This design was run with a modified .lib file in place of the original IHP SG13G2 PDK's. Gate delays, capacitances and power were changed (see the excerpt below), so these are not the results of the original IHP SG13G2. The PDK's .lef, .gds and wire RC files are unchanged.

[config.mk]
export PLATFORM = ihp-sg13g2
export DESIGN_NAME = load_store_unit
export DESIGN_NICKNAME = d
export VERILOG_FILES = /design/src/rtl/load_store_unit.sv
export SDC_FILE = /design/constraint.sdc
export NUM_CORES = 1
export LEC_CHECK = 0
export BUFFER_PORTS_ARGS = -buffer_cell sg13g2_buf_2
export CAP_MARGIN = 20
export CELL_PAD_IN_SITES_DETAIL_PLACEMENT = 1
export CELL_PAD_IN_SITES_GLOBAL_PLACEMENT = 2
export CORE_ASPECT_RATIO = 2
export CORE_UTILIZATION = 33
export DETAILED_ROUTE_END_ITERATION = 8
export LIB_FILES = /design/modified/sg13g2_stdcell_typ_1p20V_25C.lib
export PLACE_DENSITY_LB_ADDON = 0.1
export SYNTH_ARGS = -nofsm -noshare
export SYNTH_HDL_FRONTEND = slang
export SYNTH_SLANG_ARGS = --single-unit
[constraint.sdc]
create_clock -name clock -period 4.2 [get_ports clock]
set_input_delay 0.84 -clock clock [delete_from_list [all_inputs] [get_ports clock]]
set_output_delay 0.84 -clock clock [all_outputs]
set_load 0.05 [all_outputs]
[src/rtl/load_store_unit.sv]
// Load/store unit: accepts one memory request at a time, issues it to the data
// memory bus (reissuing while the bus rejects it), waits for the tagged load
// response, and reports completion with a one-cycle done pulse.
//
// Ports:
//   clock, reset           - rising-edge clock, asynchronous active-high reset
//   req_*                  - request handshake and fields (store flag, funct3,
//                            address, right-aligned store data, destination id)
//   proc2Dmem_*            - bus command, size, address and lane-shifted data
//   Dmem2proc_response     - nonzero tag when the bus accepts the request
//   Dmem2proc_data/_tag    - returning load word and its tag
//   done, result,
//   done_dest, misaligned  - completion report, valid only while done is high
module load_store_unit #(
    parameter int unsigned XLEN   = 32,
    parameter int unsigned TAG_W  = 4,
    parameter int unsigned DEST_W = 5
) (
    input  logic              clock,
    input  logic              reset,
    input  logic              req_valid,
    output logic              req_ready,
    input  logic              req_is_store,
    input  logic [2:0]        req_funct3,
    input  logic [XLEN-1:0]   req_addr,
    input  logic [XLEN-1:0]   req_store_data,
    input  logic [DEST_W-1:0] req_dest,
    output logic [1:0]        proc2Dmem_command,
    output logic [1:0]        proc2Dmem_size,
    output logic [XLEN-1:0]   proc2Dmem_addr,
    output logic [XLEN-1:0]   proc2Dmem_data,
    input  logic [TAG_W-1:0]  Dmem2proc_response,
    input  logic [XLEN-1:0]   Dmem2proc_data,
    input  logic [TAG_W-1:0]  Dmem2proc_tag,
    output logic              done,
    output logic [XLEN-1:0]   result,
    output logic [DEST_W-1:0] done_dest,
    output logic              misaligned
);

    localparam int unsigned LaneW = $clog2(XLEN / 8);

    localparam logic [1:0] BusNone  = 2'd0;
    localparam logic [1:0] BusLoad  = 2'd1;
    localparam logic [1:0] BusStore = 2'd2;

    localparam logic [1:0] MemByte   = 2'd0;
    localparam logic [1:0] MemHalf   = 2'd1;
    localparam logic [1:0] MemWord   = 2'd2;
    localparam logic [1:0] MemDouble = 2'd3;

    localparam logic [XLEN-1:0] MaskByte = {XLEN{1'b1}} >> (XLEN - 8);
    localparam logic [XLEN-1:0] MaskHalf = {XLEN{1'b1}} >> (XLEN - 16);
    localparam logic [XLEN-1:0] MaskWord = {XLEN{1'b1}} >> (XLEN - 32);

    typedef enum logic [1:0] {StIdle, StIssue, StWait, StResp} state_e;

    state_e              state_q, state_d;
    logic                is_store_q;
    logic [2:0]          funct3_q;
    logic [XLEN-1:0]     addr_q;
    logic [XLEN-1:0]     store_data_q;
    logic [DEST_W-1:0]   dest_q;
    logic [TAG_W-1:0]    tag_q;
    logic [XLEN-1:0]     result_q;
    logic                misaligned_q;

    logic                accept;
    logic                req_misaligned;
    logic                bus_granted;
    logic                tag_match;
    logic [LaneW-1:0]    lane;
    logic [XLEN-1:0]     size_mask;
    logic [XLEN-1:0]     load_shifted;
    logic                load_sign;
    logic [XLEN-1:0]     load_ext;

    assign accept      = req_valid && (state_q == StIdle);
    assign bus_granted = (state_q == StIssue) && (Dmem2proc_response != '0);
    // Only WAIT compares tags, so a tag arriving alongside the grant is ignored.
    assign tag_match   = (state_q == StWait) && (Dmem2proc_tag == tag_q);

    always_comb begin
        req_misaligned = 1'b0;
        unique case (req_funct3[1:0])
            MemByte:   req_misaligned = 1'b0;
            MemHalf:   req_misaligned = req_addr[0];
            MemWord:   req_misaligned = |req_addr[1:0];
            MemDouble: req_misaligned = |req_addr[2:0];
            default:   req_misaligned = 1'b0;
        endcase
    end

    // Size mask and lane shared by store alignment and load extraction.
    always_comb begin
        lane      = addr_q[LaneW-1:0];
        size_mask = '1;
        unique case (funct3_q[1:0])
            MemByte:   size_mask = MaskByte;
            MemHalf:   size_mask = MaskHalf;
            MemWord:   size_mask = MaskWord;
            MemDouble: size_mask = '1;
            default:   size_mask = '1;
        endcase
    end

    always_comb begin
        load_shifted = Dmem2proc_data >> {lane, 3'b000};
        load_sign    = 1'b0;
        unique case (funct3_q[1:0])
            MemByte:   load_sign = load_shifted[7];
            MemHalf:   load_sign = load_shifted[15];
            MemWord:   load_sign = load_shifted[31];
            MemDouble: load_sign = load_shifted[XLEN-1];
            default:   load_sign = 1'b0;
        endcase
        // Bits above the access size come from the sign unless unsigned.
        load_ext = (load_shifted & size_mask) |
                   ((load_sign && !funct3_q[2]) ? ~size_mask : '0);
    end

    always_comb begin
        state_d = state_q;
        unique case (state_q)
            StIdle: begin
                if (accept) state_d = req_misaligned ? StResp : StIssue;
            end
            StIssue: begin
                if (bus_granted) state_d = is_store_q ? StResp : StWait;
            end
            StWait: begin
                if (tag_match) state_d = StResp;
            end
            StResp:  state_d = StIdle;
            default: state_d = StIdle;
        endcase
    end

    always_ff @(posedge clock or posedge reset) begin
        if (reset) begin
            state_q      <= StIdle;
            is_store_q   <= 1'b0;
            funct3_q     <= '0;
            addr_q       <= '0;
            store_data_q <= '0;
            dest_q       <= '0;
            tag_q        <= '0;
            result_q     <= '0;
            misaligned_q <= 1'b0;
        end else begin
            state_q <= state_d;
            if (accept) begin
                is_store_q   <= req_is_store;
                funct3_q     <= req_funct3;
                addr_q       <= req_addr;
                store_data_q <= req_store_data;
                dest_q       <= req_dest;
                misaligned_q <= req_misaligned;
                result_q     <= '0;
            end
            if (bus_granted && !is_store_q) tag_q <= Dmem2proc_response;
            if (tag_match) result_q <= load_ext;
        end
    end

    always_comb begin
        req_ready         = (state_q == StIdle);
        proc2Dmem_command = BusNone;
        if (state_q == StIssue) proc2Dmem_command = is_store_q ? BusStore : BusLoad;
        proc2Dmem_size    = funct3_q[1:0];
        proc2Dmem_addr    = addr_q;
        proc2Dmem_data    = (store_data_q & size_mask) << {lane, 3'b000};
        done              = (state_q == StResp);
        result            = done ? result_q : '0;
        done_dest         = done ? dest_q : '0;
        misaligned        = done && misaligned_q;
    end

endmodule

[ihp-sg13g2_excerpts/config.mk]
# Some lines of ihp-sg13g2/config.mk
# The design's config.mk overrides what is set with ?=.
export DONT_USE_CELLS += \
sg13g2_lgcp_1 \
sg13g2_sighold \
sg13g2_slgcp_1 \
sg13g2_dfrbp_2
export CORE_MARGIN ?= 17.5
export PLACE_DENSITY ?= 0.65
export MIN_ROUTING_LAYER    ?= Metal2
export MAX_ROUTING_LAYER    ?= Metal5
[ihp-sg13g2_excerpts/tech.lef]
# Some lines of ihp-sg13g2/lef/sg13g2_tech.lef
LAYER Metal2
  TYPE ROUTING ;
  DIRECTION VERTICAL ;
  PITCH 0.48 ;
  WIDTH 0.20 ;
END Metal2
LAYER Metal3
  TYPE ROUTING ;
  DIRECTION HORIZONTAL ;
  PITCH 0.42 ;
  WIDTH 0.20 ;
END Metal3
LAYER Metal4
  TYPE ROUTING ;
  DIRECTION VERTICAL ;
  PITCH 0.48 ;
  WIDTH 0.20 ;
END Metal4
LAYER Metal5
  TYPE ROUTING ;
  DIRECTION HORIZONTAL ;
  PITCH 0.42 ;
  WIDTH 0.20 ;
END Metal5
# Some lines of ihp-sg13g2/lef/sg13g2_stdcell.lef
SITE CoreSite
  CLASS CORE ;
  SIZE 0.48 BY 3.78 ;
END CoreSite
[ihp-sg13g2_excerpts/setRC.tcl]
# Some lines of ihp-sg13g2/setRC.tcl
# kohm/um and pF/um, for estimates until the routed wires are extracted.
set_layer_rc -layer Metal2 -resistance 2.53519E-03 -capacitance 1.69121E-04
set_layer_rc -layer Metal3 -resistance 1.54329E-03 -capacitance 1.82832E-04
set_layer_rc -layer Metal4 -resistance 6.31424E-04 -capacitance 1.66454E-04
set_layer_rc -layer Metal5 -resistance 6.84051E-04 -capacitance 8.57431E-05
set_wire_rc -signal -resistance 2.07259E-03 -capacitance 1.73072E-04
set_wire_rc -clock -resistance 2.48603E-03 -capacitance 1.44812E-04
[ihp-sg13g2_excerpts/modified/cells.lib]
/* modified .lib: these are not the original PDK's values */
/* An excerpt, not the whole library; the values are the modified ones that the flow read. Cells:
   for some kinds of gate, the type with the most instances after synthesis (run 1). It also covers
   part of the worst setup path after layout (run 1). Delay tables are given for some arcs of that
   path, cut to the rows and columns near its slews and loads. Where several tables fit an arc's
   edges, the slowest sets its delay; tables that set no delay on this path are left out. The other
   tables are samples, cut to their first index points. Everything else is left out. */
/* /design/modified/sg13g2_stdcell_typ_1p20V_25C.lib (modified) */
library (sg13g2_stdcell_typ_1p20V_25C) {
  delay_model : table_lookup;
  capacitive_load_unit (1,pf);
  leakage_power_unit : "1pW";
  time_unit : "1ns";
  voltage_unit : "1V";
  input_threshold_pct_fall : 50;
  input_threshold_pct_rise : 50;
  nom_voltage : 1.2;
  output_threshold_pct_fall : 50;
  output_threshold_pct_rise : 50;
  slew_lower_threshold_pct_fall : 20;
  slew_lower_threshold_pct_rise : 20;
  slew_upper_threshold_pct_fall : 80;
  slew_upper_threshold_pct_rise : 80;
  power_lut_template (POWER_7x7ds1) {
    variable_1 : input_transition_time;
    variable_2 : total_output_net_capacitance;
  }
  lu_table_template (TIMING_DELAY_7x7ds1) {
    variable_1 : input_net_transition;
    variable_2 : total_output_net_capacitance;
  }
  power_lut_template (passive_POWER_7x1ds1) {
    variable_1 : input_transition_time;
  }
  cell (sg13g2_a21oi_1) {
    area : 9.072;
    cell_leakage_power : 127.069;
    pin (Y) {
      direction : "output";
      function : "!((A1*A2)+B1)";
      max_capacitance : 0.3;
    }
    pin (A1) {
      direction : "input";
      capacitance : 0.0030742;
    }
    pin (A2) {
      direction : "input";
      capacitance : 0.00311048;
    }
    pin (B1) {
      direction : "input";
      capacitance : 0.00293586;
    }
  }
  cell (sg13g2_a22oi_1) {
    area : 10.8486;
    pin (Y) {
      direction : "output";
      function : "!((A1*A2)+(B1*B2))";
      max_capacitance : 0.3;
      timing () {
        related_pin : "B2";
        timing_sense : negative_unate;
        timing_type : combinational;
        when : "(A1 * !A2)";
        cell_rise (TIMING_DELAY_7x7ds1) {
          index_1 ("0.0186, 0.0966");
          index_2 ("0.001, 0.0234, 0.039");
          values ( \
            "0.0835793, 0.310009, 0.463988", \
            "0.131188, 0.370477, 0.525052" \
          );
        }
      }
    }
    pin (A1) {
      direction : "input";
      capacitance : 0.00316568;
    }
    pin (A2) {
      direction : "input";
      capacitance : 0.0031576;
    }
    pin (B1) {
      direction : "input";
      capacitance : 0.00309863;
    }
    pin (B2) {
      direction : "input";
      capacitance : 0.0030757;
    }
  }
  cell (sg13g2_and2_1) {
    area : 9.072;
    cell_leakage_power : 108.712;
    pin (X) {
      direction : "output";
      function : "(A*B)";
      max_capacitance : 0.3;
      timing () {
        related_pin : "A";
        timing_sense : positive_unate;
        timing_type : combinational;
        cell_rise (TIMING_DELAY_7x7ds1) {
          index_1 ("0.0186, 0.0966");
          index_2 ("0.001, 0.0234, 0.039");
          values ( \
            "0.0908276, 0.185062, 0.244935", \
            "0.134927, 0.230496, 0.290265" \
          );
        }
      }
    }
    pin (A) {
      direction : "input";
      capacitance : 0.00254256;
    }
    pin (B) {
      direction : "input";
      capacitance : 0.00253612;
    }
  }
  cell (sg13g2_buf_1) {
    area : 7.2576;
    cell_leakage_power : 88.2536;
    pin (X) {
      direction : "output";
      function : "A";
      max_capacitance : 0.3;
      timing () {
        related_pin : "A";
        timing_sense : positive_unate;
        timing_type : combinational;
        cell_rise (TIMING_DELAY_7x7ds1) {
          index_1 ("0.0186, 0.0966, 0.174, 0.3294");
          index_2 ("0.0234, 0.039, 0.0648");
          values ( \
            "0.152216, 0.209736, 0.304681", \
            "0.196981, 0.254595, 0.349391", \
            "0.225428, 0.282933, 0.377888", \
            "0.267569, 0.324966, 0.419492" \
          );
        }
      }
    }
    pin (A) {
      direction : "input";
      capacitance : 0.002535;
    }
  }
  cell (sg13g2_buf_2) {
    area : 9.072;
    pin (X) {
      direction : "output";
      function : "A";
      max_capacitance : 0.6;
      timing () {
        related_pin : "A";
        timing_sense : positive_unate;
        timing_type : combinational;
        cell_fall (TIMING_DELAY_7x7ds1) {
          index_1 ("0.0966, 0.174, 0.3294");
          index_2 ("0.001, 0.0468, 0.078");
          values ( \
            "0.128474, 0.211397, 0.257891", \
            "0.15996, 0.245397, 0.292094", \
            "0.204381, 0.296098, 0.342718" \
          );
        }
      }
    }
    pin (A) {
      direction : "input";
      capacitance : 0.00293357;
    }
  }
  cell (sg13g2_dfrbpq_1) {
    area : 48.9888;
    cell_leakage_power : 474.78;
    pin (Q) {
      direction : "output";
      function : "IQ";
      max_capacitance : 0.3;
      timing () {
        related_pin : "CLK";
        timing_sense : non_unate;
        timing_type : rising_edge;
        cell_rise (TIMING_DELAY_7x7ds1) {
          index_1 ("0.0186, 0.0966, 0.174");
          index_2 ("0.001, 0.0234, 0.039");
          values ( \
            "0.165691, 0.234849, 0.280764", \
            "0.205516, 0.275284, 0.321322", \
            "0.232725, 0.302365, 0.348391" \
          );
        }
      }
    }
    pin (CLK) {
      direction : "input";
      capacitance : 0.00293586;
      internal_power () {
        rise_power (passive_POWER_7x1ds1) {
          index_1 ("0.0186, 0.0966, 0.174");
          values ( \
            "0.013919, 0.0134322, 0.0134655" \
          );
        }
      }
    }
    pin (D) {
      direction : "input";
      capacitance : 0.0015048;
    }
    pin (RESET_B) {
      direction : "input";
      capacitance : 0.00539186;
    }
    ff (IQ,IQN) {
      clear : "RESET_B'";
      clocked_on : "CLK";
      next_state : "D";
    }
  }
  cell (sg13g2_inv_1) {
    area : 5.4432;
    cell_leakage_power : 40.9521;
    pin (Y) {
      direction : "output";
      function : "!(A)";
      max_capacitance : 0.3;
      timing () {
        related_pin : "A";
        timing_sense : negative_unate;
        timing_type : combinational;
        cell_rise (TIMING_DELAY_7x7ds1) {
          index_1 ("0.0186, 0.0966, 0.174");
          index_2 ("0.001, 0.0234");
          values ( \
            "0.0242663, 0.100178", \
            "0.0470034, 0.150307", \
            "0.058362, 0.190015" \
          );
        }
      }
    }
    pin (A) {
      direction : "input";
      capacitance : 0.00335492;
    }
  }
  cell (sg13g2_mux2_1) {
    area : 18.144;
    cell_leakage_power : 226.632;
    pin (X) {
      direction : "output";
      function : "(!S*A0)+(S*A1)";
      max_capacitance : 0.3;
      timing () {
        related_pin : "A0";
        timing_sense : positive_unate;
        timing_type : combinational;
        cell_rise (TIMING_DELAY_7x7ds1) {
          index_1 ("0.0186, 0.0966");
          index_2 ("0.001, 0.0234, 0.039");
          values ( \
            "0.0878716, 0.166418, 0.21579", \
            "0.127371, 0.206288, 0.255768" \
          );
        }
      }
      internal_power () {
        related_pin : "S";
        rise_power (POWER_7x7ds1) {
          index_1 ("0.0186, 0.0966");
          index_2 ("0.001, 0.0234");
          values ( \
            "0.0120721, 0.0125783", \
            "0.0119506, 0.0124312" \
          );
        }
      }
    }
    pin (A0) {
      direction : "input";
      capacitance : 0.00239127;
    }
    pin (A1) {
      direction : "input";
      capacitance : 0.00248076;
    }
    pin (S) {
      direction : "input";
      capacitance : 0.00434327;
    }
  }
  cell (sg13g2_nand2b_1) {
    area : 9.072;
    pin (Y) {
      direction : "output";
      function : "!(!A_N*B)";
      max_capacitance : 0.3;
      timing () {
        related_pin : "A_N";
        timing_sense : positive_unate;
        timing_type : combinational;
        cell_rise (TIMING_DELAY_7x7ds1) {
          index_1 ("0.174, 0.3294");
          index_2 ("0.001, 0.0234");
          values ( \
            "0.133094, 0.216404", \
            "0.170141, 0.256251" \
          );
        }
      }
    }
    pin (A_N) {
      direction : "input";
      capacitance : 0.00197312;
    }
    pin (B) {
      direction : "input";
      capacitance : 0.00266233;
    }
  }
  cell (sg13g2_nand3_1) {
    area : 9.072;
    cell_leakage_power : 77.5945;
    pin (Y) {
      direction : "output";
      function : "!(A*B*C)";
      max_capacitance : 0.3;
    }
    pin (A) {
      direction : "input";
      capacitance : 0.0025342;
    }
    pin (B) {
      direction : "input";
      capacitance : 0.00264835;
    }
    pin (C) {
      direction : "input";
      capacitance : 0.00262167;
    }
  }
  cell (sg13g2_nor2b_1) {
    area : 9.072;
    cell_leakage_power : 115.93;
    pin (Y) {
      direction : "output";
      function : "!(A+!B_N)";
      max_capacitance : 0.3;
      timing () {
        related_pin : "A";
        timing_sense : negative_unate;
        timing_type : combinational;
        cell_fall (TIMING_DELAY_7x7ds1) {
          index_1 ("0.174, 0.3294");
          index_2 ("0.001, 0.0234");
          values ( \
            "0.0877149, 0.248182", \
            "0.110702, 0.330934" \
          );
        }
      }
    }
    pin (A) {
      direction : "input";
      capacitance : 0.00347894;
    }
    pin (B_N) {
      direction : "input";
      capacitance : 0.00269646;
    }
  }
  cell (sg13g2_o21ai_1) {
    area : 9.072;
    cell_leakage_power : 98.7792;
    pin (Y) {
      direction : "output";
      function : "!((A1+A2)*B1)";
      max_capacitance : 0.3;
      timing () {
        related_pin : "B1";
        timing_sense : negative_unate;
        timing_type : combinational;
        when : "(!A1 * A2)";
        cell_fall (TIMING_DELAY_7x7ds1) {
          index_1 ("0.0186, 0.0966");
          index_2 ("0.001, 0.0234");
          values ( \
            "0.0509893, 0.209453", \
            "0.0857022, 0.275391" \
          );
        }
      }
      internal_power () {
        related_pin : "B1";
        rise_power (POWER_7x7ds1) {
          index_1 ("0.0186, 0.0966, 0.174");
          index_2 ("0.001, 0.0234, 0.039");
          values ( \
            "0.00267552, 0.00348686, 0.00347482", \
            "0.00243322, 0.00311398, 0.00317555", \
            "0.00266747, 0.00288545, 0.00310087" \
          );
        }
      }
    }
    pin (A1) {
      direction : "input";
      capacitance : 0.00407958;
    }
    pin (A2) {
      direction : "input";
      capacitance : 0.00404213;
    }
    pin (B1) {
      direction : "input";
      capacitance : 0.00388365;
    }
  }
  cell (sg13g2_or2_1) {
    area : 9.072;
    cell_leakage_power : 81.5754;
    pin (X) {
      direction : "output";
      function : "(A+B)";
      max_capacitance : 0.3;
      timing () {
        related_pin : "A";
        timing_sense : positive_unate;
        timing_type : combinational;
        cell_rise (TIMING_DELAY_7x7ds1) {
          index_1 ("0.0186, 0.0966");
          index_2 ("0.001, 0.0234");
          values ( \
            "0.060876, 0.132128", \
            "0.101013, 0.17283" \
          );
        }
      }
    }
    pin (A) {
      direction : "input";
      capacitance : 0.00227125;
    }
    pin (B) {
      direction : "input";
      capacitance : 0.00211335;
    }
  }
  cell (sg13g2_xnor2_1) {
    area : 14.5152;
    cell_leakage_power : 124.651;
    pin (Y) {
      direction : "output";
      function : "!(A^B)";
      max_capacitance : 0.3;
      timing () {
        related_pin : "A";
        timing_sense : non_unate;
        timing_type : combinational;
        cell_rise (TIMING_DELAY_7x7ds1) {
          index_1 ("0.0186, 0.0966, 0.174");
          index_2 ("0.001, 0.0234, 0.039");
          values ( \
            "0.0815942, 0.279622, 0.414521", \
            "0.122907, 0.327875, 0.463319", \
            "0.148571, 0.369551, 0.506165" \
          );
        }
      }
    }
    pin (A) {
      direction : "input";
      capacitance : 0.00590288;
    }
    pin (B) {
      direction : "input";
      capacitance : 0.00534273;
    }
  }
}
Results with the modified .lib:
# Word level (Yosys, flattened, before mapping)
# Cells that the tools add are included.
[word_totals]
regBits = 112
input_bits = 116
output_inout_bits = 108
[op_classes]
eq_ne = 13
shifts = 2
n_mux = 16
bitwise_logic = 4
reduce_logical = 17
[op_table]
columns = ["operator", "count"]
rows = [
  ["$mux W32", 4],
  ["$pmux W32 S3", 1],
  ["$and A32 B32 Y32", 2],
  ["$not A32 Y32", 1],
  ["$or A32 B32 Y32", 1],
  ["$shl A32 B5 Y32", 1],
  ["$shr A32 B5 Y32", 1],
  ["$eq A2 B2 Y1 const B", 6],
  ["$mux W2", 6],
  ["$pmux W2 S4", 1],
  ["$eq A2 B1 Y1 const B", 3],
  ["$logic_and A1 B1 Y1", 6],
  ["$logic_not A2 Y1", 3],
  ["$mux W5", 1],
  ["$eq A4 B4 Y1", 1],
  ["$ne A2 B2 Y1 const B", 2],
  ["$pmux W1 S4", 1],
  ["$reduce_bool A4 Y1", 1],
  ["$reduce_or A2 Y1", 2],
  ["$pmux W1 S3", 1],
  ["$reduce_and A3 Y1", 1],
  ["$reduce_or A3 Y1", 1],
  ["$logic_not A1 Y1", 2],
  ["$ne A2 B1 Y1 const B", 1],
  ["other kinds (2)", 2],
]

# Longest topological paths before layout
# Gate-level depths: netlist (run 1).
[logic_depth]
word_depth = 7
mapped_depth = 8
mapped_depth_nobuf = 5

# Worst setup path before layout (run 1)
# OpenSTA, ideal clock, no wires.
[synth_timing]
path_kind = "flip-flop to output port"
from = "register addr_q[0] (netlist: proc2Dmem_addr[0])"
to = "output proc2Dmem_data[25]"
arrival_ps = 1866
path_slack_ps = 1494
stages_incl_launch_ff = 7
n_path_buf = 3
cell_sequence = "dfrbpq_1 -> buf_16 -> inv_1 -> buf_2 -> buf_2 -> a21oi_1 -> o21ai_1"
[synth_between]
elab_chain_len = 1
[synth_lines]
columns = ["item", "line_no", "rtl"]
rows = [
  ["start, declared", "61", "logic [XLEN-1:0] addr_q;"],
  ["start signal, assigned", "155", "addr_q <= req_addr;"],
  ["$shl A32 B5 Y32", "172", "proc2Dmem_data = (store_data_q & size_mask) << {lane, 3'b000};"],
  ["end, declared", "31", "output logic [XLEN-1:0] proc2Dmem_data,"],
]
# No other way between the ends.

# Worst setup path in the final report (run 1)
[layout_timing]
from = "register addr_q[0] (netlist: proc2Dmem_addr[0])"
to = "output proc2Dmem_data[24]"
# Same word-level chain as after synthesis.

# The excerpt's cells in the synthesized netlist (run 1)
[synth_cell_usage]
columns = ["cell", "count", "area_um2"]
rows = [
  ["dfrbpq_1", 112, 5486.7],
  ["mux2_1", 85, 1542.2],
  ["o21ai_1", 62, 562.5],
  ["and2_1", 57, 517.1],
  ["nand3_1", 42, 381.0],
  ["a21oi_1", 30, 272.2],
  ["a22oi_1", 28, 303.8],
  ["buf_1", 24, 174.2],
  ["nor2b_1", 21, 190.5],
  ["buf_2", 15, 136.1],
  ["inv_1", 15, 81.6],
  ["nand2b_1", 11, 99.8],
  ["or2_1", 2, 18.1],
  ["xnor2_1", 1, 14.5],
  ["types not in the excerpt (17)", 76, 919.9],
  ["total", 581, 10700.3],
]

# Cell delays on the worst setup path of the routed design (run 1)
# Loads are pin plus wire capacitance. Wire resistance can move a delay away from a plain table lookup.
[layout_path_start]
path_kind = "flip-flop to output port"
launch_clk_at_ns = 0.4413
[layout_path_arcs]
columns = ["cell", "pins", "edge_in_out", "input_wire_delay_ns", "input_transition_ns", "fanout", "output_load_pF", "cell_delay_ns"]
rows = [
  ["dfrbpq_1", "CLK->Q", "rise->rise", 0.0000, 0.0454, 4, 0.0178, 0.2315],
  ["buf_1", "A->X", "rise->rise", 0.0002, 0.0851, 7, 0.0296, 0.2131],
  ["buf_1", "A->X", "rise->rise", 0.0003, 0.1671, 8, 0.0378, 0.2753],
  ["buf_1", "A->X", "rise->rise", 0.0010, 0.2107, 7, 0.0348, 0.2770],
  ["nor2b_1", "A->Y", "rise->fall", 0.0006, 0.1953, 1, 0.0046, 0.1176],
  ["a22oi_1", "B2->Y", "fall->rise", 0.0000, 0.0820, 2, 0.0100, 0.2170],
  ["nand2b_1", "A_N->Y", "rise->rise", 0.0001, 0.2518, 1, 0.0050, 0.1670],
  ["o21ai_1", "B1->Y", "rise->fall", 0.0000, 0.0676, 1, 0.0050, 0.1048],
  ["buf_2", "A->X", "fall->fall", 0.0001, 0.1334, 1, 0.0540, 0.2378],
]
[layout_path_end]
arrival_ns = 2.2854
required_ns = 3.3600
path_slack_ns = 1.0746

Results with the modified .lib:
==> impl_results.md, run 1 <==
* Synth Register Bits at 112
* Die width at 162 µm
* Commonest non-fill, non-tap cells in the layout: 223 x sg13g2_buf_2, 112 x sg13g2_dfrbpq_1, 86 x sg13g2_buf_1
* Initial core utilization at 0.333
* Setup Total Neg Slack at 0 ps
* Post-synth top area share at 0.513
* Final setup violation count at 0
* Number of unique standard cell types used by synthesis at 31
* Max-slew headroom at the worst pin at 0.760
* Average wire length per cell after detail routing at 36.0 µm
* Crit path DAT at 2290 ps
* Number of DRC markers after the initial detailed-route iteration at 189
* CP Capture Type: output pin
* Worst Path Max Fanout at 8
* Height of the die at 290 µm
* Worst-case hold slack at 348 ps
* Worst hold-check path type: reg -> reg
* Total via count after detailed routing at 5,223
* Num tapcells at 0
* Routed WL at 30,800 µm
* Cell count after synthesis at 581
* Mean Syn Cell Area at 18.4 µm²
* Antenna Violating Nets Remaining at 0
* VDD IR max at 7.24 mV
* Leakage component of the power at 716 nW
* Biggest area consumer among synthesized cells: sg13g2_dfrbpq_1
* Compound-gate portion of the synthesized area at 0.121
* HPWL Detailed at 26,200 µm
* CTS tree: done
* Final hold violation count at 0
* Total global routing overflow at 0
* Inserted Clock Buffers at 17
* Vias in the first global route at 5,762
* Critical path data required time at 3360 ps
* Die footprint at 47,000 µm²
* Max-slew violation total from the final report at 0
* Global-route wire length before repair at 45,200 µm
* Number of antenna violations at the first check in global routing at 0
* Kind of critical path: reg -> out
* Clock tree buffer depth at 2
* Max-fanout violation count at 1
* Number of instances resized during post-cts repair at 0
* Power density over cell area at 476 nW/µm²
* Top-level I/O count at 224
* Synthesized Nets at 697
* Total global-route track usage at 0.0881
* Synth area leaders: sg13g2_dfrbpq_1 51%, sg13g2_mux2_1 14%, sg13g2_o21ai_1 5.3%
* Number of sinks driven by the clock tree at 112
* Count of maximum capacitance violations at 0
* Core Rows at 67
* Violated checks: max-fanout violations
* Transition time at the pin with the least slew margin at 603 ps
* Post-cts hold buffer count at 0
* Most common cell after layout, fill and taps aside: sg13g2_buf_2
* Via density at 6.10
* Count of warnings emitted by yosys at 1
* Clock Latency Late Sink at 440 ps
* N_diodes at 0
* Post-CTS setup buffer count at 0
* Placeable core region at 32,100 µm²
* Placed inst area at 12,800 µm²
* Sum of internal, switching and leakage power at 6.43 mW
* Final nets at 974
* 1st-pass router iterations at 4
* Post-route fraction of the period consumed by the critical path at 0.744
* Combinational family with the most area after synthesis: simple AND/OR/NAND/NOR gates
* GPL Wtd Cong at 0.572
* Worst Skew at 6.67 ps
* Clock slew at the register clock pins of the worst setup and hold paths at 50 ps
* Drt drc at 0
* Number of cells in the design after placement at 839
* Simple-gate share of the synthesized area at 0.153
* Total non-filler cell area in the finished layout at 13,500 µm²
* RSZ-0062 raised after global routing: no
* Mapped cell area at 10,700 µm²
* Synthesized-area fraction occupied by xor and xnor cells at 0.00136
* Fraction of synthesized area in multiplexers at 0.148
* Maximum clock frequency at 320 MHz
* Post-route insts no fill at 856
* Portion of the post-synthesis area used by sequential elements at 0.513
* Final critical-path required period at 3130 ps
* Count of port buffers added during placement at 223
* Area growth syn-to-layout at 26.2%
* Maximum number of pins on one net before global-route repair at 17
* Share of post-route cells with drive strength above 1 at 0.292
* Cell chosen for the clock root: sg13g2_buf_8
* Number of levels the H-tree was split into at 4
* Status: finished with violations
* Sort of element at the start of the critical path: flip-flop
[worst paths after layout]
kind / startpoint / to / slack (ps) / cells after the start
hold reg to reg: dest_q[4] / dest_q[4] / 350 / 1
setup reg to reg: proc2Dmem_addr[1] / result_q[10] / 1700 / 8
setup / recovery: proc2Dmem_addr[0] / proc2Dmem_data[24] / 1070 / 8
max in group asynchronous: reset / proc2Dmem_addr[20] / 2200 / 5
min in group asynchronous: reset / proc2Dmem_addr[3] / 790 / 2
hold / removal: dest_q[4] / dest_q[4] / 350 / 1
[sequential cells by signal, summed over array words and instances, names as in the netlist]
register / cells
proc2Dmem_addr: 32
result_q: 32
store_data_q: 32
dest_q: 5
tag_q: 4
funct3_q: 3
state_q: 2
is_store_q: 1
misaligned_q: 1
[metrics by stage]
stage / util / worst slack [ps]
after CTS: 0.421 / 1040
after global routing: 0.421 / 838
final: 0.421 / 1070
after global placement: 0.398 / 1450
after floorplan: - / 722
after detailed placement: 0.398 / 1390
[synthesized netlist by cell type]
master             n
sg13g2_dfrbpq_1  112
sg13g2_mux2_1     85
sg13g2_o21ai_1    62
sg13g2_and2_1     57
sg13g2_nand3_1    42
sg13g2_a21oi_1    30
sg13g2_a22oi_1    28
sg13g2_nand2_1    28
sg13g2_buf_1      24
sg13g2_nor2b_1    21
sg13g2_buf_2      15
sg13g2_inv_1      15
sg13g2_nand2b_1   11
sg13g2_nor2_1     11
sg13g2_a221oi_1    8
sg13g2_buf_4       6
sg13g2_buf_8       5
sg13g2_nor2_2      4
sg13g2_a21oi_2     2
sg13g2_buf_16      2
sg13g2_nor3_1      2
sg13g2_or2_1       2
sg13g2_a21o_1      1
sg13g2_mux4_1      1
sg13g2_nand2b_2    1
sg13g2_nand3b_1    1
sg13g2_nand4_1     1
sg13g2_nor2b_2     1
sg13g2_nor4_1      1
sg13g2_nor4_2      1
sg13g2_xnor2_1     1
[metal layers]
| metal | vias to the layer above | track usage | share of wire | routed length [µm] |
|---|---|---|---|---|
| Metal4 | 0 | 0.000845 | 0.023 | 706 |
| Metal5 | - | 0 | 0 | 0 |
| Metal1 | 2677 | - | - | - |
| Metal3 | 73 | 0.132 | 0.44 | 13400 |
| Metal2 | 2473 | 0.230 | 0.54 | 16700 |
[power by group]
part           total [mW]  switching [mW]  internal [mW]
Combinational        2.53            1.50           1.03
Sequential           2.90           0.226           2.67
Clock               0.996           0.321          0.674
Total                6.43            2.05           4.38
[worst max-delay path, stage by stage, from the launching register on]
cell	delay, ps
sg13g2_dfrbpq_1	230
sg13g2_buf_1	210
sg13g2_buf_1	280
sg13g2_buf_1	280
sg13g2_nor2b_1	120
sg13g2_a22oi_1	220
sg13g2_nand2b_1	170
sg13g2_o21ai_1	100
sg13g2_buf_2	240
[layout make-up]
cell class              count  area, µm²
clock buffers              17        749
fillers                  2249      18600
inverters                  15       81.6
multi-input cells         402       4530
flip-flops and latches    112       5490
repair buffers            310       2660
[logic make-up after synthesis]
| family | count (synthesis) |
|---|---|
| AO/OA/AOI/OAI | 131 |
| XOR/XNOR | 1 |
| buffers and inverters | 67 |
| flip-flops | 112 |
| multiplexers | 86 |
| AND/OR/NAND/NOR | 184 |
No activity file was read; power rests on OpenSTA's default activity.
==> run 2, diff against run 1 <==
--- a/config.mk
+++ b/config.mk
@@ -10,7 +10,7 @@
 export CELL_PAD_IN_SITES_DETAIL_PLACEMENT = 1
 export CELL_PAD_IN_SITES_GLOBAL_PLACEMENT = 2
 export CORE_ASPECT_RATIO = 2
-export CORE_UTILIZATION = 33
+export CORE_UTILIZATION = 30
 export DETAILED_ROUTE_END_ITERATION = 8
 export LIB_FILES = /design/modified/sg13g2_stdcell_typ_1p20V_25C.lib
 export PLACE_DENSITY_LB_ADDON = 0.1
==> constraint.sdc (replaced) <==
create_clock -name clock -period 2.81 [get_ports clock]
set_input_delay 0.562 -clock clock [delete_from_list [all_inputs] [get_ports clock]]
set_output_delay 0.562 -clock clock [all_outputs]
set_load 0.05 [all_outputs]
Results with the modified .lib:
==> run 2 against run 1 <==
  * Worst hold slack worse by 1.1 ps
  * Clock power increased by 51%
  * Global-route usage fell by 0.56 points
  * The flow still finishes with violations (max-fanout violations)
  * Critical path depth is 2 lower
  * Sequential power rose by 50%
  * Final cell count rose by 0.23%
  * Via count is 0.42% higher
==> impl_results.md, run 2 (synthesized netlist as in run 1, its figures left out) <==
* Status: finished with violations (unchanged)
* Violated checks: max-fanout violations (unchanged)
* Count of maximum capacitance violations at 0 (unchanged)
* Num tapcells at 0 (unchanged)
* Drt drc at 0 (unchanged)
* Die width at 169 µm (was 162 µm)
* Routed WL at 31,000 µm (was 30,800 µm)
* Count of port buffers added during placement at 223 (unchanged)
* Number of DRC markers after the initial detailed-route iteration at 248 (was 189)
* Placed inst area at 12,800 µm² (about the same)
* 1st-pass router iterations at 4 (unchanged)
* Slowest stage cell on the critical path: sg13g2_dfrbpq_1 (was sg13g2_buf_1)
* CTS tree: done (unchanged)
* Routing layer with the top usage in global route: Metal2 (unchanged)
* RSZ-0062 raised after global routing: no (unchanged)
* Total non-filler cell area in the finished layout at 13,600 µm² (was 13,500 µm²)
* Worst Skew at 4.08 ps (was 6.67 ps)
* Count of cells along the worst register-to-register path at 6 (was 8)
* Final nets at 976 (was 974)
* CP Capture Type: output pin (unchanged)
* VDD IR max at 5.97 mV (was 7.24 mV)
* Cell chosen for the clock root: sg13g2_buf_8 (unchanged)
* Number of sinks driven by the clock tree at 112 (unchanged)
* Final hold violation count at 0 (unchanged)
* Kind of critical path: reg -> out (unchanged)
* Total via count after detailed routing at 5,245 (was 5,223)
* Crit path DAT at 2060 ps (was 2290 ps)
* Max-slew violation total from the final report at 0 (unchanged)
* Clock Latency Late Sink at 440 ps (about the same)
* Sort of element at the start of the critical path: flip-flop (unchanged)
* Leakage component of the power at 822 nW (was 716 nW)
* N_diodes at 0 (unchanged)
* Critical path data required time at 2250 ps (was 3360 ps)
* Transition time at the pin with the least slew margin at 514 ps (was 603 ps)
* Height of the die at 302 µm (was 290 µm)
* Share of post-route cells with drive strength above 1 at 0.303 (was 0.292)
* Maximum clock frequency at 381 MHz
* Clock slew at the register clock pins of the worst setup and hold paths at 50 ps (about the same)
* Hold Startpoint: proc2Dmem_addr[2] (was dest_q[4])
* Slowest cell delay on critical path at 330 ps (was 280 ps)
* Hold depth at 1 (unchanged)
* Most common cell after layout, fill and taps aside: sg13g2_buf_2 (unchanged)
* GPL Wtd Cong at 0.570 (was 0.572)
* Total global routing overflow at 0 (unchanged)
* Worst Path Max Fanout at 8 (unchanged)
* Top-level I/O count at 224 (unchanged)
* Max-fanout violation count at 1 (unchanged)
* Sequence of cells on the critical path: buf_1 > buf_1 > buf_1 > nand3_1 > o21ai_1 > buf_2 (was buf_1 > buf_1 > buf_1 > nor2b_1 > a22oi_1 > nand2b_1 > o21ai_1 > buf_2)
* Max-slew headroom at the worst pin at 0.795 (was 0.760)
* Number of antenna violations at the first check in global routing at 0 (unchanged)
* Final setup violation count at 0 (unchanged)
* Final critical-path required period at 2620 ps
* Vias in the first global route at 5,724 (was 5,762)
* Post-cts hold buffer count at 0 (unchanged)
* Metal4 capacity usage during global routing at 0.00126 (was 0.000845)
* Metal2 usage in global routing at 0.213 (was 0.230)
* Global-route wire length before repair at 45,000 µm (was 45,200 µm)
* Setup Total Neg Slack at 0 ps (unchanged)
* Placeable core region at 35,200 µm² (was 32,100 µm²)
* Grt Metal3 use at 0.126 (was 0.132)
* Maximum number of pins on one net before global-route repair at 17 (unchanged)
* HPWL Detailed at 26,300 µm (was 26,200 µm)
* Core Rows at 70 (was 67)
* Via density at 6.11 (was 6.10)
* Launch point of the worst reg-to-reg path: proc2Dmem_addr[1] (unchanged)
* Critical register-to-register path endpoint: result_q[8] (was result_q[10])
* Inserted Clock Buffers at 17 (unchanged)
* Average wire length per cell after detail routing at 36.1 µm (was 36.0 µm)
* Number of levels the H-tree was split into at 4 (unchanged)
* Total global-route track usage at 0.0825 (was 0.0881)
* Worst reg2reg setup slack at 570 ps (was 1700 ps)
* Clock tree buffer depth at 2 (unchanged)
* Initial core utilization at 0.304 (was 0.333)
* Worst hold-check path type: reg -> reg (unchanged)
* Launch point of the worst path: proc2Dmem_addr[1] (was proc2Dmem_addr[0])
* Area growth syn-to-layout at 26.9% (was 26.2%)
* Post-route fraction of the period consumed by the critical path at 0.933
* Commonest non-fill, non-tap cells in the layout: 226 x sg13g2_buf_2, 112 x sg13g2_dfrbpq_1, 85 x sg13g2_mux2_1 (was 223 x sg13g2_buf_2, 112 x sg13g2_dfrbpq_1, 86 x sg13g2_buf_1)
* Most used cell along the critical path: sg13g2_buf_1 (unchanged)
* Die footprint at 50,900 µm² (was 47,000 µm²)
* Count of filler cells inserted in the layout at 2,501 (was 2,249)
* Antenna Violating Nets Remaining at 0 (unchanged)
* Hold Crit Endpoint: proc2Dmem_addr[2] (was dest_q[4])
* Power density over cell area at 711 nW/µm² (was 476 nW/µm²)
[run 2: layout make-up]
class                           instances  area (µm²)  area share
Sequential cell                       112        5490       0.404
Timing Repair Buffer                  312        2740       0.201
Multi-Input combinational cell        402        4530       0.333
Inverter                               15        85.3     0.00628
Clock buffer                           17         749      0.0552
[run 2: routing by layer]
layer   part of all wire  vias to the layer above  wire (µm)
Metal1                 -                     2677          -
Metal2              0.53                     2499      16300
Metal3              0.44                       69      13700
Metal4             0.031                        0        947
Metal5                 0                        -          0
[run 2: how the worst max path moves through the flow]
stage / end / cells past startpoint / slack, ps
global placement: result_q[8] / 8 / 370
floorplan: proc2Dmem_data[25] / 6 / 380
global route: proc2Dmem_data[17] / 6 / 6
CTS: proc2Dmem_data[25] / 6 / 50
detailed placement: result_q[12] / 8 / 310
finish: proc2Dmem_data[16] / 6 / 190
[run 2: power breakdown]
| group | internal (mW) | switching (mW) |
|---|---|---|
| Clock | 1.01 | 0.489 |
| Sequential | 3.99 | 0.358 |
| Combinational | 1.58 | 2.23 |
| Total | 6.58 | 3.07 |
[run 2: metrics by stage]
stage	utilization	setup slack, ps	power [mW]	hold WS, ps	instances
2_1_floorplan	-	382	7.19	323	581
3_3_place_gp	0.364	368	8.16	336	840
3_5_place_dp	0.364	305	8.22	338	840
4_1_cts	0.386	46.1	9.74	316	858
5_1_grt	0.386	5.70	10.1	307	858
6_report	0.386	188	9.66	347	858
[run 2: worst max-delay path: cells and delay by family, from the launching register on]
kind	cells	cell delay [ps]
flops	1	330
simple gates	1	160
compound gates	1	110
buf+inv	4	1020
[run 2: timing repair]
action	CTS	global route
pin swaps	1	0
setup buffers	1	0
setup endpoints to repair	2	6
gates resized for setup	1	5
==> run 3, diff against run 2 <==
--- a/config.mk
+++ b/config.mk
@@ -13,6 +13,7 @@
 export CORE_UTILIZATION = 30
 export DETAILED_ROUTE_END_ITERATION = 8
 export LIB_FILES = /design/modified/sg13g2_stdcell_typ_1p20V_25C.lib
+export MAX_ROUTING_LAYER = Metal4
 export PLACE_DENSITY_LB_ADDON = 0.1
 export SYNTH_ARGS = -nofsm -noshare
 export SYNTH_HDL_FRONTEND = slang
Results with the modified .lib:
==> run 3 against run 2 <==
  * Wire length about the same
  * Sequential cell count unchanged
  * Worst hold slack about the same
  * The run still ends with max-fanout violations unresolved
  * Critical path depth unchanged
  * Utilization unchanged
  * Count of clock-buffer cells in the layout unchanged
  * Via count up 0.11%
  * Largest power group unchanged
  * Combinational power about the same
  * Design area unchanged
  * Final cell count unchanged
  * Sequential power about the same
  * Fmax down 1.0%
==> impl_results.md, run 3 (synthesized netlist as in run 1, its figures left out) <==
* Post-cts hold buffer count at 0 (unchanged)
* Share of post-route cells with drive strength above 1 at 0.303 (unchanged)
* Clock tree buffer depth at 2 (unchanged)
* Count of port buffers added during placement at 223 (unchanged)
* GPL Wtd Cong at 0.715 (was 0.570)
* Max-fanout violation count at 1 (unchanged)
* Initial core utilization at 0.304 (unchanged)
* Total global-route track usage at 0.114 (was 0.0825)
* Slowest cell delay on critical path at 340 ps (was 330 ps)
* Total via count after detailed routing at 5,251 (was 5,245)
* Global-route wire length before repair at 45,000 µm (about the same)
* Most common cell after layout, fill and taps aside: sg13g2_buf_2 (unchanged)
* Worst hold-check path type: reg -> reg (unchanged)
* Max-slew headroom at the worst pin at 0.798 (was 0.795)
* Final setup violation count at 0 (unchanged)
* Setup Total Neg Slack at 0 ps (unchanged)
* Max-slew violation total from the final report at 0 (unchanged)
* Power density over cell area at 711 nW/µm² (about the same)
* Drt drc at 0 (unchanged)
* Number of gates on the worst path with buffers counted at 6 (unchanged)
* Post-route insts no fill at 858 (unchanged)
* Average wire length per cell after detail routing at 36.1 µm (about the same)
* Post-route fraction of the period consumed by the critical path at 0.943 (was 0.933)
* Sequence of cells on the critical path: buf_1 > buf_1 > buf_1 > nand3_1 > o21ai_1 > buf_2 (unchanged)
* Vias in the first global route at 5,786 (was 5,724)
* Area of all sequential standard cells at 5490 µm² (unchanged)
* Cell family with the largest share of critical-path delay: buffers and inverters (unchanged)
* VDD IR max at 5.99 mV (was 5.97 mV)
* Cell chosen for the clock root: sg13g2_buf_8 (unchanged)
* Number of sinks driven by the clock tree at 112 (unchanged)
* Worst Path Max Fanout at 8 (unchanged)
* Number of antenna violations at the first check in global routing at 0 (unchanged)
* CTS tree: done (unchanged)
* Hold depth at 1 (unchanged)
* Sort of element at the start of the critical path: flip-flop (unchanged)
* Violated checks: max-fanout violations (unchanged)
* Count of filler cells inserted in the layout at 2,501 (unchanged)
* Status: finished with violations (unchanged)
* Transition time at the pin with the least slew margin at 508 ps (was 514 ps)
* Footprint of the multi-input gates at 4530 µm² (unchanged)
* Final hold violation count at 0 (unchanged)
* Final critical-path required period at 2650 ps (was 2620 ps)
* Core Rows at 70 (unchanged)
* N_diodes at 0 (unchanged)
* Number of cells in the design after placement at 840 (unchanged)
* Inserted Clock Buffers at 17 (unchanged)
* Die footprint at 50,900 µm² (unchanged)
* RSZ-0062 raised after global routing: no (unchanged)
* Most used cell along the critical path: sg13g2_buf_1 (unchanged)
* Leakage component of the power at 822 nW (unchanged)
* 1st-pass router iterations at 4 (unchanged)
* Antenna Violating Nets Remaining at 0 (unchanged)
* Count of cells along the worst register-to-register path at 6 (unchanged)
* Number of DRC markers after the initial detailed-route iteration at 211 (was 248)
* Critical path data required time at 2250 ps (about the same)
* Commonest non-fill, non-tap cells in the layout: 226 x sg13g2_buf_2, 112 x sg13g2_dfrbpq_1, 85 x sg13g2_mux2_1 (unchanged)
* Total global routing overflow at 0 (unchanged)
* Final nets at 976 (unchanged)
* Crit path DAT at 2090 ps (was 2060 ps)
* Buf/Inv on CP at 4 (unchanged)
* HPWL Detailed at 26,300 µm (unchanged)
* Routed WL at 31,000 µm (about the same)
* Height of the die at 302 µm (unchanged)
* Slowest stage cell on the critical path: sg13g2_dfrbpq_1 (unchanged)
* Maximum clock frequency at 377 MHz (was 381 MHz)
* Clock Latency Late Sink at 440 ps (about the same)
* Die width at 169 µm (unchanged)
* Via density at 6.12 (was 6.11)
* Top-level I/O count at 224 (unchanged)
* Num tapcells at 0 (unchanged)
* Kind of critical path: reg -> out (unchanged)
* Count of maximum capacitance violations at 0 (unchanged)
* Number of levels the H-tree was split into at 4 (unchanged)
* CP Capture Type: output pin (unchanged)
* Clock slew at the register clock pins of the worst setup and hold paths at 40 ps (was 50 ps)
* Maximum number of pins on one net before global-route repair at 17 (unchanged)
* Worst Skew at 4.31 ps (was 4.08 ps)
* Area growth syn-to-layout at 26.9% (unchanged)
* Placeable core region at 35,200 µm² (unchanged)
## run 3: cell counts in the layout (fill, tap and decap cells not counted)
Identical to the previous run, type by type.
## run 3: final cells by class
class                      instances  area share
clock buffer                      17      0.0552
sequential                       112       0.404
multi-input combinational        402       0.333
timing repair buffer             312       0.201
inverter                          15     0.00628
## run 3: stage by stage
stage | worst slack [ps] | instance area (µm²) | hold slack, ps | power, mW | util
after detailed placement | 305 | 12800 | 338 | 8.22 | 0.364
after global routing | 10.2 | 13600 | 307 | 10.1 | 0.386
after CTS | 46.1 | 13600 | 316 | 9.74 | 0.386
after floorplan | 382 | 10700 | 323 | 7.19 | -
final | 161 | 13600 | 347 | 9.66 | 0.386
after global placement | 368 | 12800 | 336 | 8.16 | 0.364
## run 3: layer usage
layer,wire (µm),track usage,up-vias
Metal3,13700,0.126,67
Metal5,0,-,-
Metal4,884,0.00207,0
Metal2,16300,0.212,2507
Metal1,-,-,2677
## run 3: worst reg2reg max path: cells and delay by family, from the launching register on
family                 cells  stage delay (ps)
muxes                      1              250
buffers and inverters      3              820
DFF                        1              340
AOI/OAI and AO/OA          2              670
## run 3: worst paths after layout
check                                  start            endpoint  slack [ps]
max                        proc2Dmem_addr[1]  proc2Dmem_data[16]         160
min                        proc2Dmem_addr[2]   proc2Dmem_addr[2]         350
max reg2reg                proc2Dmem_addr[1]         result_q[8]         550
min reg2reg                proc2Dmem_addr[2]   proc2Dmem_addr[2]         350
max in group asynchronous              reset  proc2Dmem_addr[25]        1580
min in group asynchronous              reset        result_q[30]         510
## run 3: report_power, final
| part | internal (mW) | switching, mW |
|---|---|---|
| registers | 3.99 | 0.360 |
| logic | 1.58 | 2.23 |
| clock network | 1.01 | 0.486 |
## run 3: repair_timing
action / in CTS / in global routing
setup endpoints to repair: 2 / 6
setup buffers: 1 / 0
pin swaps: 1 / 0
gates resized for setup: 1 / 5
